===== config.mk =====
export PLATFORM = ihp-sg13g2
export DESIGN_NAME = lcd_char_ctrl
export DESIGN_NICKNAME = d
export VERILOG_FILES = /design/src/rtl/lcd_char_ctrl.sv
export SDC_FILE = /design/constraint.sdc
export NUM_CORES = 1
export LEC_CHECK = 0
export BUFFER_PORTS_ARGS = -buffer_cell sg13g2_buf_2
export CAP_MARGIN = 5
export CORE_MARGIN = 24
export CORE_UTILIZATION = 35
export DETAILED_ROUTE_END_ITERATION = 10
export GPL_ROUTABILITY_DRIVEN = 1
export SYNTH_ARGS = -nofsm -noshare
export SYNTH_HDL_FRONTEND = slang
export SYNTH_SLANG_ARGS = --single-unit

===== constraint.sdc =====
create_clock -name clk -period 7.2 [get_ports clk]
set_clock_uncertainty 0.1 [all_clocks]
set_input_delay 1.44 -clock clk [delete_from_list [all_inputs] [get_ports clk]]
set_output_delay 1.44 -clock clk [all_outputs]
set_load 0.01 [all_outputs]

===== src/rtl/lcd_char_ctrl.sv =====
// Character-LCD controller for HD44780-compatible panels on an 8-bit, write-only bus.
// A ROWS x COLS shadow buffer is written by the host. After reset the controller
// powers up and initialises the panel. From then on it redraws the whole panel
// whenever the buffer is marked dirty. Raw panel commands enter through a
// valid/ready port.
//
// Handshake: a command is transferred on a rising clk edge where cmd_valid and
// cmd_ready are both 1. cmd_data is sampled on that edge only. cmd_ready is 1
// exactly while the FSM is in IDLE and does not depend on cmd_valid.
module lcd_char_ctrl #(
  parameter int ROWS     = 2,
  parameter int COLS     = 16,
  parameter int EN_DIV   = 64,
  parameter int PWR_WAIT = 65536,
  parameter int CLR_WAIT = 2048,
  parameter int AW       = 7
) (
  input  logic          clk,
  input  logic          reset,
  input  logic          wr_en,
  input  logic [AW-1:0] wr_addr,
  input  logic [7:0]    wr_data,
  input  logic          cmd_valid,
  input  logic [7:0]    cmd_data,
  output logic          cmd_ready,
  output logic          busy,
  output logic [7:0]    lcd_dat,
  output logic          lcd_rs,
  output logic          lcd_rw,
  output logic          lcd_en,
  output logic [2:0]    dbg_state
);

  localparam int N    = ROWS * COLS;
  localparam int IW   = $clog2(N);
  localparam int RW   = (ROWS > 1) ? $clog2(ROWS) : 1;
  localparam int CLW  = $clog2(COLS);
  localparam int MAXC = (PWR_WAIT > EN_DIV) ?
                        ((PWR_WAIT > CLR_WAIT) ? PWR_WAIT : CLR_WAIT) :
                        ((EN_DIV > CLR_WAIT) ? EN_DIV : CLR_WAIT);
  localparam int CW   = $clog2(MAXC + 1);

  localparam logic [CW-1:0]  EN_LAST  = CW'(EN_DIV - 1);
  localparam logic [CW-1:0]  CLR_LAST = CW'(CLR_WAIT - 1);
  localparam logic [CW-1:0]  PWR_LAST = CW'(PWR_WAIT - 1);
  localparam logic [RW-1:0]  ROW_LAST = RW'(ROWS - 1);
  localparam logic [CLW-1:0] COL_LAST = CLW'(COLS - 1);

  typedef enum logic [2:0] {
    ST_PWR  = 3'd0,
    ST_INIT = 3'd1,
    ST_IDLE = 3'd2,
    ST_CMD  = 3'd3,
    ST_ADDR = 3'd4,
    ST_DATA = 3'd5
  } state_t;

  // A: setup with en low, B: en high, C: hold with en low, W: clear/home wait
  typedef enum logic [1:0] {
    PH_A = 2'd0,
    PH_B = 2'd1,
    PH_C = 2'd2,
    PH_W = 2'd3
  } phase_t;

  state_t         state, state_n;
  phase_t         phase, phase_n;
  logic [CW-1:0]  cnt, cnt_n;
  logic [1:0]     init_idx, init_idx_n;
  logic [RW-1:0]  row, row_n;
  logic [CLW-1:0] col, col_n;
  logic           dirty, dirty_n;
  logic [7:0]     dat_q, dat_n;
  logic           rs_q, rs_n;
  logic           sending;
  logic           xfer_done;
  logic           needs_clr;
  logic           fetch;
  logic           wr_ok;
  logic [IW-1:0]  rd_idx;
  logic [7:0]     mem [N];

  function automatic logic [7:0] init_byte(input logic [1:0] i);
    case (i)
      2'd0:    return 8'h38;
      2'd1:    return 8'h0C;
      2'd2:    return 8'h06;
      default: return 8'h01;
    endcase
  endfunction

  // Set-DDRAM-address command for the first cell of row r
  function automatic logic [7:0] row_addr(input logic [RW-1:0] r);
    case (int'(r))
      0:       return 8'h80;
      1:       return 8'hC0;
      2:       return 8'h80 | 8'(COLS);
      default: return 8'h80 | 8'(64 + COLS);
    endcase
  endfunction

  assign wr_ok     = wr_en && (int'(wr_addr) < N);
  assign sending   = (state == ST_INIT) || (state == ST_CMD) ||
                     (state == ST_ADDR) || (state == ST_DATA);
  assign needs_clr = !rs_q && (dat_q >= 8'h01) && (dat_q <= 8'h03);

  assign lcd_en    = sending && (phase == PH_B);
  assign lcd_dat   = dat_q;
  assign lcd_rs    = rs_q;
  assign lcd_rw    = 1'b0;
  assign busy      = (state != ST_IDLE);
  assign cmd_ready = (state == ST_IDLE);
  assign dbg_state = state;

  // Shadow frame buffer: not reset, out-of-range addresses are dropped
  always_ff @(posedge clk) begin
    if (wr_ok) mem[wr_addr[IW-1:0]] <= wr_data;
  end

  // State, bus-phase timer, redraw position, dirty flag and bus byte registers
  always_ff @(posedge clk or posedge reset) begin
    if (reset) begin
      state    <= ST_PWR;
      phase    <= PH_A;
      cnt      <= '0;
      init_idx <= '0;
      row      <= '0;
      col      <= '0;
      dirty    <= 1'b1;
      dat_q    <= 8'h00;
      rs_q     <= 1'b0;
    end else begin
      state    <= state_n;
      phase    <= phase_n;
      cnt      <= cnt_n;
      init_idx <= init_idx_n;
      row      <= row_n;
      col      <= col_n;
      dirty    <= dirty_n;
      dat_q    <= dat_n;
      rs_q     <= rs_n;
    end
  end

  // Bus-phase sequencing, next-state logic and loading of the next byte
  always_comb begin
    state_n    = state;
    phase_n    = phase;
    cnt_n      = cnt;
    init_idx_n = init_idx;
    row_n      = row;
    col_n      = col;
    dirty_n    = dirty;
    dat_n      = dat_q;
    rs_n       = rs_q;
    xfer_done  = 1'b0;
    fetch      = 1'b0;
    rd_idx     = '0;

    if (sending) begin
      case (phase)
        PH_A: begin
          if (cnt == EN_LAST) begin
            phase_n = PH_B;
            cnt_n   = '0;
          end else begin
            cnt_n = cnt + CW'(1);
          end
        end
        PH_B: begin
          if (cnt == EN_LAST) begin
            phase_n = PH_C;
            cnt_n   = '0;
          end else begin
            cnt_n = cnt + CW'(1);
          end
        end
        PH_C: begin
          if (cnt == EN_LAST) begin
            if (needs_clr) begin
              phase_n = PH_W;
              cnt_n   = '0;
            end else begin
              xfer_done = 1'b1;
            end
          end else begin
            cnt_n = cnt + CW'(1);
          end
        end
        default: begin
          if (cnt == CLR_LAST) xfer_done = 1'b1;
          else                 cnt_n = cnt + CW'(1);
        end
      endcase
    end

    case (state)
      ST_PWR: begin
        if (cnt == PWR_LAST) begin
          state_n    = ST_INIT;
          init_idx_n = 2'd0;
          phase_n    = PH_A;
          cnt_n      = '0;
          dat_n      = init_byte(2'd0);
          rs_n       = 1'b0;
        end else begin
          cnt_n = cnt + CW'(1);
        end
      end
      ST_INIT: begin
        if (xfer_done) begin
          if (init_idx == 2'd3) begin
            state_n = ST_IDLE;
          end else begin
            init_idx_n = init_idx + 2'd1;
            phase_n    = PH_A;
            cnt_n      = '0;
            dat_n      = init_byte(init_idx + 2'd1);
            rs_n       = 1'b0;
          end
        end
      end
      ST_IDLE: begin
        if (cmd_valid) begin
          state_n = ST_CMD;
          phase_n = PH_A;
          cnt_n   = '0;
          dat_n   = cmd_data;
          rs_n    = 1'b0;
        end else if (dirty) begin
          state_n = ST_ADDR;
          row_n   = '0;
          dirty_n = 1'b0;
          phase_n = PH_A;
          cnt_n   = '0;
          dat_n   = row_addr('0);
          rs_n    = 1'b0;
        end
      end
      ST_CMD: begin
        if (xfer_done) state_n = ST_IDLE;
      end
      ST_ADDR: begin
        if (xfer_done) begin
          state_n = ST_DATA;
          col_n   = '0;
          fetch   = 1'b1;
          phase_n = PH_A;
          cnt_n   = '0;
          rs_n    = 1'b1;
        end
      end
      ST_DATA: begin
        if (xfer_done) begin
          if (col == COL_LAST) begin
            if (row == ROW_LAST) begin
              state_n = ST_IDLE;
            end else begin
              state_n = ST_ADDR;
              row_n   = row + RW'(1);
              phase_n = PH_A;
              cnt_n   = '0;
              dat_n   = row_addr(row + RW'(1));
              rs_n    = 1'b0;
            end
          end else begin
            col_n   = col + CLW'(1);
            fetch   = 1'b1;
            phase_n = PH_A;
            cnt_n   = '0;
            rs_n    = 1'b1;
          end
        end
      end
      default: state_n = ST_PWR;
    endcase

    // A character is latched when its transfer starts; a write landing on the
    // same cell in that very cycle is forwarded so the newest value is shown.
    if (fetch) begin
      rd_idx = IW'(int'(row_n) * COLS + int'(col_n));
      if (wr_ok && (wr_addr[IW-1:0] == rd_idx)) dat_n = wr_data;
      else                                      dat_n = mem[rd_idx];
    end

    // A host write always wins over the clear taken when a redraw starts
    if (wr_ok) dirty_n = 1'b1;
  end

endmodule

==> results of run 1 <==
## routing by layer
metal	GRT usage [%]	vias to the layer above	wire length, um
Metal1	-	5567	-
Metal5	0	-	97
Metal2	16.56	5227	30380
Metal3	11.33	274	26650
Metal4	0.04188	10	1667
## area by class of cell
class                      count  area (um^2)
sequential                   295        14450
inverter                      34        208.7
clock inverter                 1        5.443
multi-input combinational    916        12250
timing repair buffer         148         1149
clock buffer                  49         2223
tie                          257         1865
fill                        4752        47460
## sequential cells by signal (all words and copies together), names as in the netlist
register / cells
cnt: 17
col: 4
dbg_state: 3
dirty: 1
init_idx: 2
lcd_dat: 8
lcd_rs: 1
mem: 256
phase: 2
row: 1
## power by group through the flow
stage | Sequential [uW] | Combinational, uW | Clock, uW
after floorplan | 2410 | 127 | 0
after global placement | 2420 | 166 | 0
after detailed placement | 2420 | 169 | 0
after CTS | 2400 | 171 | 1490
after global routing | 2410 | 189 | 1550
final | 2400 | 172 | 1490
## metrics by stage
step           instance area [um^2]  hold WS [ps]  setup slack (ps)
3_3_place_gp                  29930         191.2              3629
2_1_floorplan                 30280         178.2              4312
6_report                      32150         214.7              3485
3_5_place_dp                  29930         209.1              3554
5_1_grt                       32150         221.6              3176
4_1_cts                       32150         216.8              3541
## worst paths after layout
path,from,to,cells past startpoint,slack [ps]
setup / recovery,cnt[0],lcd_dat[3],15,3490
hold / removal,mem[21][2],mem[21][2],1,210
setup reg to reg,cnt[0],lcd_dat[3],15,3490
hold reg to reg,mem[21][2],mem[21][2],1,210
max in group asynchronous,reset,init_idx[0],5,4950
min in group asynchronous,reset,cnt[4],2,1320
## cell usage after synthesis (25+ instances only)
| library cell | number | area [um^2] |
|---|---|---|
| o21ai_1 | 70 | 635.0 |
| a21oi_1 | 34 | 308.4 |
| buf_2 | 25 | 226.8 |
| inv_1 | 31 | 168.7 |
| buf_1 | 107 | 776.6 |
| nor3_1 | 27 | 244.9 |
| nand3_1 | 85 | 771.1 |
| dfrbpq_1 | 295 | 14450 |
| a22oi_1 | 34 | 368.9 |
| nand2_1 | 61 | 442.7 |
| nor2_1 | 69 | 500.8 |
| mux2_1 | 342 | 6205 |
| nand4_1 | 25 | 272.2 |
## cells by family after synthesis
| group | Yosys count | share of synthesized area, % |
|---|---|---|
| AOI/OAI and AO/OA | 158 | 5.580 |
| xor gates and xnor gates | 16 | 0.8169 |
| buffers and inverters | 190 | 6.025 |
| DFF | 295 | 50.83 |
| muxes | 362 | 24.51 |
| other | 2 | 0.05106 |
| and+or+nand+nor | 380 | 12.19 |
## worst register-to-register path, delay by kind of cell, from the launching register on
kind                   cells  stage delay, ps
muxes                      1             240
AOI/OAI and AO/OA          2             490
buffers and inverters      5            1080
DFF                        1             240
and+or+nand+nor            7            1440
## layout by cell type, fill, tap and decap left out, drive strengths merged, types with 35 or more instances in the layout
master	count
tiehi	256
nand2	61
inv	35
buf	197
nand3	85
mux2	342
dfrbpq	295
nor2	72
o21ai	70
==> qor.yml, run 1 <==
slew_headroom_pct: 60.05
cts.path.max_buffers: 3
max_clock_freq_ghz: 0.2692
power_switching_share_pct: 15.15
drt-wirelength-per-cell_um: 34.58
cts_max_level: 3
worstPathArrival_ps: 3750
detailedRoute.firstIterationViolations: 594
slew_viol_final: 0
post-route-drc-count: 0
synthesis.area_um2: 28430
power.switching_uw: 615.7
die_y_um: 333.0
io_pins: 43
ir_drop_v: 0.001250
timing_worst_slew_pin_value_ps: 1002
initial_core_utilization_pct: 35.71
rsz0062_at_grt: "no"
number_of_sinks_handled_by_clock_tree_synthesis: 295
critical_path_required_ps: 7230
n_tap_cell: 0
first_global_vias: 11630
power.internal_uw: 3445
drt.antenna.violating_nets: 0
post_cts.resized_instances: 0
tritoncts: "built"
synthCells: 1403
pwr-share-seq_pct: 59.2
number_of_placed_instances_taps_included: 1650
p_leak_uw: 3.154
worst_path_largest_cell_delay_ps: 400
timing.hold.worst.class: "reg -> reg"
hold_viol: 0
post-route-period-util_pct: 51.59
cts.root.buffer_cell: "buf_16"
syn_avg_cell_area_um2: 20.26
setup_viol: 0
core_region_area_um2: 79620
non_filler_instance_count_after_layout: 1700
place.detailed.hpwl_um: 45500
critPathMaxFanout: 8
powerDensity_nw_per_um2: 126.4
antennaDiodeCount: 0
endpoint_kind: "flip-flop"
synth_sequential_area_ratio_pct: 50.83
grt.overflow.total: 0
firstDrtPassIters: 5
finalCriticalPeriod_ps: 3715
finalCoreUtilization_pct: 40.39
die_area_um2: 110900
drive_above_1_share_pct: 5.941
total_negative_setup_slacks_ps: 0
initial_antenna_violation_count: 0
area_growth_from_synthesis_to_final_layout_pct: 13.10
max_fanout_violation_count: 0
worst_path_most_repeated_cell: "buf_1"
critical_path.top_delay_family: "simple AND/OR/NAND/NOR gates"
die_width_um: 333.0
report.power.total_uw: 4064
setup.worst_path.class: "reg -> reg"
worst-path-buf-inv: 5
final_net_count: 1725
vias_per_cell: 6.516
groute.usage.overall_pct: 6.857
ys.warnings.count: 1
cts_hold_fix_bufs: 0
maxCapViolations: 0
postRouteWirelength_um: 58790
worst_setup_hold_path_clk_slew_ps: 30
pwr-share-comb_pct: 4.2
run_status: "finished, final reports clean"
critPathLaunchType: "flip-flop"
wire_length_of_the_first_global_routing_pass_um: 87830
route.vias.total: 11080
ordered_cell_list_for_the_critical_path: "nand4_1, nor2_1, nand4_1, a221oi_1, nor2_1, buf_1, inv_8, buf_1, buf_1, buf_1, mux2_1, nand3_1, nand3_1, nor4_1, a22oi_1"
clkPwrFrac_pct: 36.6
count_of_buffers_from_port_buffering: 41
cts-buffers-inserted: 46
clock_latency_ps: 270
post_cts.repair.setup_buffers: 0
synth-main-ff-cell: "dfrbpq_1"
fp-row-count: 74
synth.ff_latch_count: 295
finalWeightedCongestion: 0.4982
critical-path-slowest-cell: "a221oi_1"
netlist-cell-type-count: 39
grt_max_degree: 9
Power figures use the tool's default switching activity.
==> inputs of run 2 (changes only) <==
--- a/config.mk
+++ b/config.mk
@@ -5,6 +5,7 @@
 export SDC_FILE = /design/constraint.sdc
 export NUM_CORES = 1
 export LEC_CHECK = 0
+export ABC_AREA = 1
 export BUFFER_PORTS_ARGS = -buffer_cell sg13g2_buf_2
 export CAP_MARGIN = 5
 export CORE_MARGIN = 24
==> constraint.sdc (replaced) <==
create_clock -name clk -period 3.2 [get_ports clk]
set_clock_uncertainty 0.1 [all_clocks]
set_input_delay 0.64 -clock clk [delete_from_list [all_inputs] [get_ports clk]]
set_output_delay 0.64 -clock clk [all_outputs]
set_load 0.01 [all_outputs]
==> qor.yml, run 2 <==
tritoncts: "built"
rsz0062_at_grt: "no"
wl_metal3_um: 28180  # +5.8%
place_area_um2: 30610  # +2.3%
post_synth_most_frequent_cells: "470 x nand2_1, 295 x dfrbpq_1, 287 x nand3_1"
die_y_um: 331.0  # -0.59%
cts.root.buffer_cell: "buf_16"
detailedRoute.firstIterationViolations: 865  # +46%
io_pins: 43  # unchanged
hold_path.startpoint: "mem[0][3]"
yosys.area.top_type: "dfrbpq_1"
worst_setup_hold_path_clk_slew_ps: 30  # about the same
cts-buffers-inserted: 46  # unchanged
post-route-drc-count: 0  # unchanged
timing.hold.worst.class: "reg -> reg"
post-route-period-util_pct: 92.88  # +41 points
critPathLaunchType: "flip-flop"
route.layer.metal2.wl_um: 32490  # +7.0%
drt.antenna.violating_nets: 0  # unchanged
timing_worst_slew_pin_value_ps: 473.5  # -528.3 ps
max_fanout_violation_count: 0  # unchanged
critical_path_required_ps: 3250  # -3980 ps
setup.worst_path.class: "reg -> reg"
area_growth_from_synthesis_to_final_layout_pct: 17.12
synthesis.area_um2: 28040  # -1.4%
cts_max_level: 3  # unchanged
syn_avg_cell_area_um2: 14.89  # -27%
core_region_area_um2: 79080  # -0.67%
netlist-cell-type-count: 35  # -10%
n_tap_cell: 0  # unchanged
wire_length_of_the_first_global_routing_pass_um: 97080  # +11%
synth.ff_latch_count: 295  # unchanged
drive_above_1_share_pct: 6.050  # +0.11 points
ir_drop_v: 0.01016  # +710%
powerDensity_nw_per_um2: 280.2  # +120%
route.metal4.wl_um: 3274  # +96%
critPathMaxFanout: 8  # unchanged
antennaDiodeCount: 0  # unchanged
largest_reg_flops: 256  # unchanged
maxCapViolations: 0  # unchanged
finalWeightedCongestion: 0.4880  # -2.0%
grt_max_degree: 9  # unchanged
ys.warnings.count: 1  # unchanged
final_net_count: 2339  # +36%
slew_headroom_pct: 81.12  # +21 points
top_area_cell_type_share_of_the_netlist_area_pct: 51.54  # +0.71 points
max_clock_freq_ghz: 0.3364  # +25%
first_global_vias: 13770  # +18%
cts_hold_fix_bufs: 0  # unchanged
die_area_um2: 109600  # -1.2%
cts.path.max_buffers: 3  # unchanged
fp-row-count: 74  # unchanged
most-common-layout-cells: "470 x nand2_1, 295 x dfrbpq_1, 287 x nand3_1"
postRouteWirelength_um: 63950  # +8.8%
run_status: "finished, final reports clean"
route.vias.total: 13990  # +26%
finalCriticalPeriod_ps: 2972  # -742.5 ps
initial_core_utilization_pct: 35.46  # -0.25 points
place.detailed.hpwl_um: 49980  # +9.8%
synthTopCellsByArea: "dfrbpq_1 52%, nand2_1 12%, nand3_1 9.3%"
firstDrtPassIters: 4  # -1
synth_sequential_area_ratio_pct: 51.54  # +0.71 points
slew_viol_final: 0  # unchanged
synth-main-ff-cell: "dfrbpq_1"
drt-wirelength-per-cell_um: 27.64  # -20%
grt.overflow.total: 0  # unchanged
initial_antenna_violation_count: 0  # unchanged
p_leak_uw: 3.025  # -4.1%
yosys.cell_count.top_type: "nand2_1"
final_common_cell: "nand2_1"
total_negative_setup_slacks_ps: 0  # unchanged
r2r-start: "cnt[0]"
fin_area_um2: 32840  # +2.1%
count_of_buffers_from_port_buffering: 41  # unchanged
synthCells: 1883  # +34%
clock_latency_ps: 270  # about the same
setup_viol: 0  # unchanged
vias_per_cell: 6.044  # -7.2%
worstPathArrival_ps: 3020  # -730 ps
hold_viol: 0  # unchanged
post_cts.repair.setup_buffers: 0  # unchanged
endpoint_kind: "flip-flop"
die_width_um: 331.0  # -0.59%
number_of_sinks_handled_by_clock_tree_synthesis: 295  # unchanged
crit_path_start: "cnt[0]"
groute.usage.overall_pct: 7.597  # +0.74 points
==> run 2: cell count changes after synthesis, moves of 44 or more <==
cell,before,now
nand2_1,61,470
inv_1,31,75
o21ai_1,70,277
nand2b_1,20,101
mux2_1,342,1
nand3b_1,7,54
nand3_1,85,287
==> run 2: path summary, 6_finish.rpt <==
check / to / cells past startpoint / slack [ps]
min: mem[0][3] / 2 / 180
max reg2reg: lcd_dat[0] / 19 / 230
min reg2reg: mem[0][3] / 2 / 180
max in group asynchronous: lcd_dat[6] / 5 / 1780
max: lcd_dat[0] / 19 / 230
min in group asynchronous: cnt[13] / 2 / 580
==> run 2: layer usage <==
metal,vias up,GRT usage [%],share of wire [%]
Metal2,6440,18.81,51
Metal5,-,0,0
Metal3,441,12.14,44
Metal1,7105,-,-
Metal4,0,0.1135,5.1
==> run 2: stage by stage <==
stage               cells  hold WS, ps  util [%]  total power (uW)  worst slack [ps]
floorplan            2138        165.6         -              5704              1139
global placement     2264        175.8     38.71              5838             322.3
detailed placement   2264        179.9     38.71              5854             265.7
CTS                  2314        187.4     41.52              9214             240.6
global route         2314        196.2     41.52              9433             5.914
finish               2314        183.3     41.52              9201             227.7
==> run 2: repair_timing <==
item	in CTS	in global routing
endpoints found under the hold margin	0	0
endpoints found under the setup margin	0	5
resized for setup	0	1
==> run 2: cell families after synthesis <==
family,count (synthesis),synth area share [%]
simple gates,1027,30.73
compound gates,323,10.59
flops,295,51.54
buf+inv,225,6.503
xor+xnor,10,0.5177
other cells,2,0.05177
mux,1,0.06471
==> run 2: cell type report <==
type	instances	area [um^2]
timing repair buffer	264	2038
inverter	87	506.2
tie	257	1865
sequential	295	14450
clock inverter	1	5.443
multi-input combinational	1361	11750
clock buffer	49	2223
fill	4990	46240
==> run 2: where the power goes <==
part           internal [uW]  switching (uW)  total [uW]
clock network           2230            1150        3380
registers               5320            94.8        5420
logic                    162             242         404
total                   7710            1480        9200
==> run 2: critical path: stages (launching register included) <==
cell	delay, ps
dfrbpq_1	230
nand2_2	110
nor3_2	140
nand3_1	240
nor2b_2	160
nand3_1	200
nand2_2	100
nand2_2	90
nand2_1	70
nand2_1	390
buf_1	220
buf_1	180
nand3_1	80
nand3_1	120
nand3_1	80
nand3_1	110
nand2_1	60
nand2_1	60
nand2_1	50
a21oi_1	60
==> inputs of run 3 (changes only) <==
==> constraint.sdc (replaced) <==
create_clock -name clk -period 3.2 [get_ports clk]
set_clock_uncertainty 0.1 [all_clocks]
set_input_delay 0 -clock clk [delete_from_list [all_inputs] [get_ports clk]]
set_output_delay 0 -clock clk [all_outputs]
set_load 0.01 [all_outputs]
==> qor.yml, run 3 (synthesis gave the netlist of run 2 again) <==
drt-wirelength-per-cell_um: 26.74  # -3.3%
finalWeightedCongestion: 0.5069  # +3.9%
critPathLaunchType: "flip-flop"
worstPathArrival_ps: 3010  # about the same
fin_area_um2: 33160  # +0.98%
place_area_um2: 30570  # -0.12%
count_of_buffers_from_port_buffering: 41  # unchanged
firstDrtPassIters: 5  # +1
critPathMaxFanout: 8  # unchanged
detailedRoute.firstIterationViolations: 787  # -9.0%
post-route-period-util_pct: 92.93  # about the same
reg2reg_depth: 21  # +2
dp_slack_ps: 199.3  # -66.41 ps
rsz0062_at_grt: "no"
antennaDiodeCount: 0  # unchanged
largest_reg_flops: 256  # unchanged
grt.overflow.total: 0  # unchanged
fp-row-count: 74  # unchanged
finalCoreUtilization_pct: 41.93  # +0.41 points
drt.antenna.violating_nets: 0  # unchanged
final_net_count: 2350  # +0.47%
ir_drop_v: 0.008679  # -15%
pwr-share-comb_pct: 4.5  # about the same
p_leak_uw: 3.022  # -0.12%
r2r-start: "cnt[0]"
fillCellCount: 4922  # -1.4%
most-common-layout-cells: "469 x nand2_1, 295 x dfrbpq_1, 287 x nand3_1"
initial_antenna_violation_count: 0  # unchanged
die_y_um: 331.0  # unchanged
clock_latency_ps: 270  # about the same
route.vias.total: 13850  # -0.97%
power.internal_uw: 7727  # +0.16%
powerDensity_nw_per_um2: 277.0  # -1.1%
power.switching_uw: 1455  # -1.9%
cts-buffers-inserted: 46  # unchanged
slew_headroom_pct: 68.47  # -13 points
die_area_um2: 109600  # unchanged
n_tap_cell: 0  # unchanged
tritoncts: "built"
grt_max_degree: 9  # unchanged
vias_per_cell: 5.957  # -1.4%
endpoint_kind: "flip-flop"
max_clock_freq_ghz: 0.3363  # about the same
post-route-drc-count: 0  # unchanged
setup_viol: 0  # unchanged
area_growth_from_synthesis_to_final_layout_pct: 18.26
timing_worst_slew_pin_value_ps: 790.6  # +317.1 ps
core_region_area_um2: 79080  # unchanged
ff2ff_setup_slack_ps: 230  # about the same
clkPwrFrac_pct: 36.5  # -0.2 points
io_pins: 43  # unchanged
postRouteWirelength_um: 62160  # -2.8%
die_width_um: 331.0  # unchanged
cts_max_level: 3  # unchanged
hold_viol: 0  # unchanged
crit_path_end: "lcd_dat[0]"
first_global_vias: 13750  # -0.13%
slew_viol_final: 0  # unchanged
final_common_cell: "nand2_1"
drive_above_1_share_pct: 6.108  # +0.057 points
finalCriticalPeriod_ps: 2974  # +1.432 ps
whs_ps: 66.22  # -117.0 ps
power_switching_share_pct: 15.84  # -0.28 points
cts.path.max_buffers: 3  # unchanged
maxCapViolations: 0  # unchanged
crit_path_start: "cnt[0]"
worst_setup_hold_path_clk_slew_ps: 20  # about the same
setup.worst_path.class: "reg -> reg"
wire_length_of_the_first_global_routing_pass_um: 94700  # -2.5%
max_fanout_violation_count: 0  # unchanged
cts.root.buffer_cell: "buf_16"
pwr-share-seq_pct: 58.9  # about the same
run_status: "finished, final reports clean"
total_negative_setup_slacks_ps: 0  # unchanged
groute.usage.overall_pct: 7.378  # -0.22 points
regToRegEndpoint: "lcd_dat[0]"
place.detailed.hpwl_um: 48470  # -3.0%
timing.hold.worst.class: "in -> reg"
setup_slack_ps: 226.3  # -1.432 ps
critical_path_required_ps: 3240  # about the same
initial_core_utilization_pct: 35.46  # unchanged
number_of_sinks_handled_by_clock_tree_synthesis: 295  # unchanged
run 3: cell types whose count changed in the layout (fill, tap and decap cells not counted), sizes merged:
cell and change:
dlygate4sd3 +21, buf -10
run 3: worst min path at each step:
stage,endpoint,startpoint,slack [ps],depth (start not counted)
2_1_floorplan,dirty,wr_en,40,2
3_3_place_gp,mem[31][5],wr_data[5],160,3
3_5_place_dp,mem[27][5],wr_data[5],170,3
4_1_cts,mem[8][1],wr_addr[0],8,4
5_1_grt,mem[8][1],wr_addr[0],40,4
6_report,mem[8][1],wr_addr[1],70,4
run 3: final cells by class:
cell class / count / area [um^2] / share of cell area, %
clock buffer: 49 / 2223 / 6.703
clock inverter: 1 / 5.443 / 0.01641
inverter: 87 / 506.2 / 1.527
multi-input combinational: 1361 / 11750 / 35.45
sequential: 295 / 14450 / 43.58
tie: 257 / 1865 / 5.625
timing repair buffer: 275 / 2355 / 7.102
run 3: power groups by stage:
stage	Combinational, uW	Clock, uW	Sequential (uW)
floorplan	288	0	5420
global placement	384	0	5450
detailed placement	392	0	5450
CTS	411	3380	5410
global route	469	3510	5430
finish	416	3360	5410
run 3: repair_timing:
| action | 4_1_cts | 5_1_grt |
|---|---|---|
| resized for setup | 0 | 1 |
| hold buffers | 21 | 0 |
| setup buffers | 0 | 1 |
| hold endpoints to repair | 45 | 0 |
| endpoints found under the setup margin | 0 | 5 |
run 3: critical path, cell delays in order, from the launching register on:
cell and delay, ps:
dfrbpq_1 230, nand2_2 100, nor3_2 140, nand3_1 110, buf_4 100, nor2_2 90, nand2_1 120, nand2_1 140
nand3_1 210, buf_1 190, buf_1 210, buf_1 210, buf_1 190, nand3_1 70, nand3_1 110, nand3_1 100
nand3_1 100, nand3_1 80, nand2_1 70, nand2_1 40, nand2_1 70, a21oi_1 70
run 3: through the flow:
stage	instances	power, uW
2_1_floorplan	2138	5704
3_3_place_gp	2253	5833
3_5_place_dp	2253	5845
4_1_cts	2324	9203
5_1_grt	2325	9413
6_report	2325	9185
run 3: per-layer routing:
layer	up-vias	wire length [um]	global-route usage [%]
Metal1	7109	-	-
Metal2	6365	31280	17.75
Metal3	372	28050	12.09
Metal4	5	2781	0.2426
Metal5	-	54	0
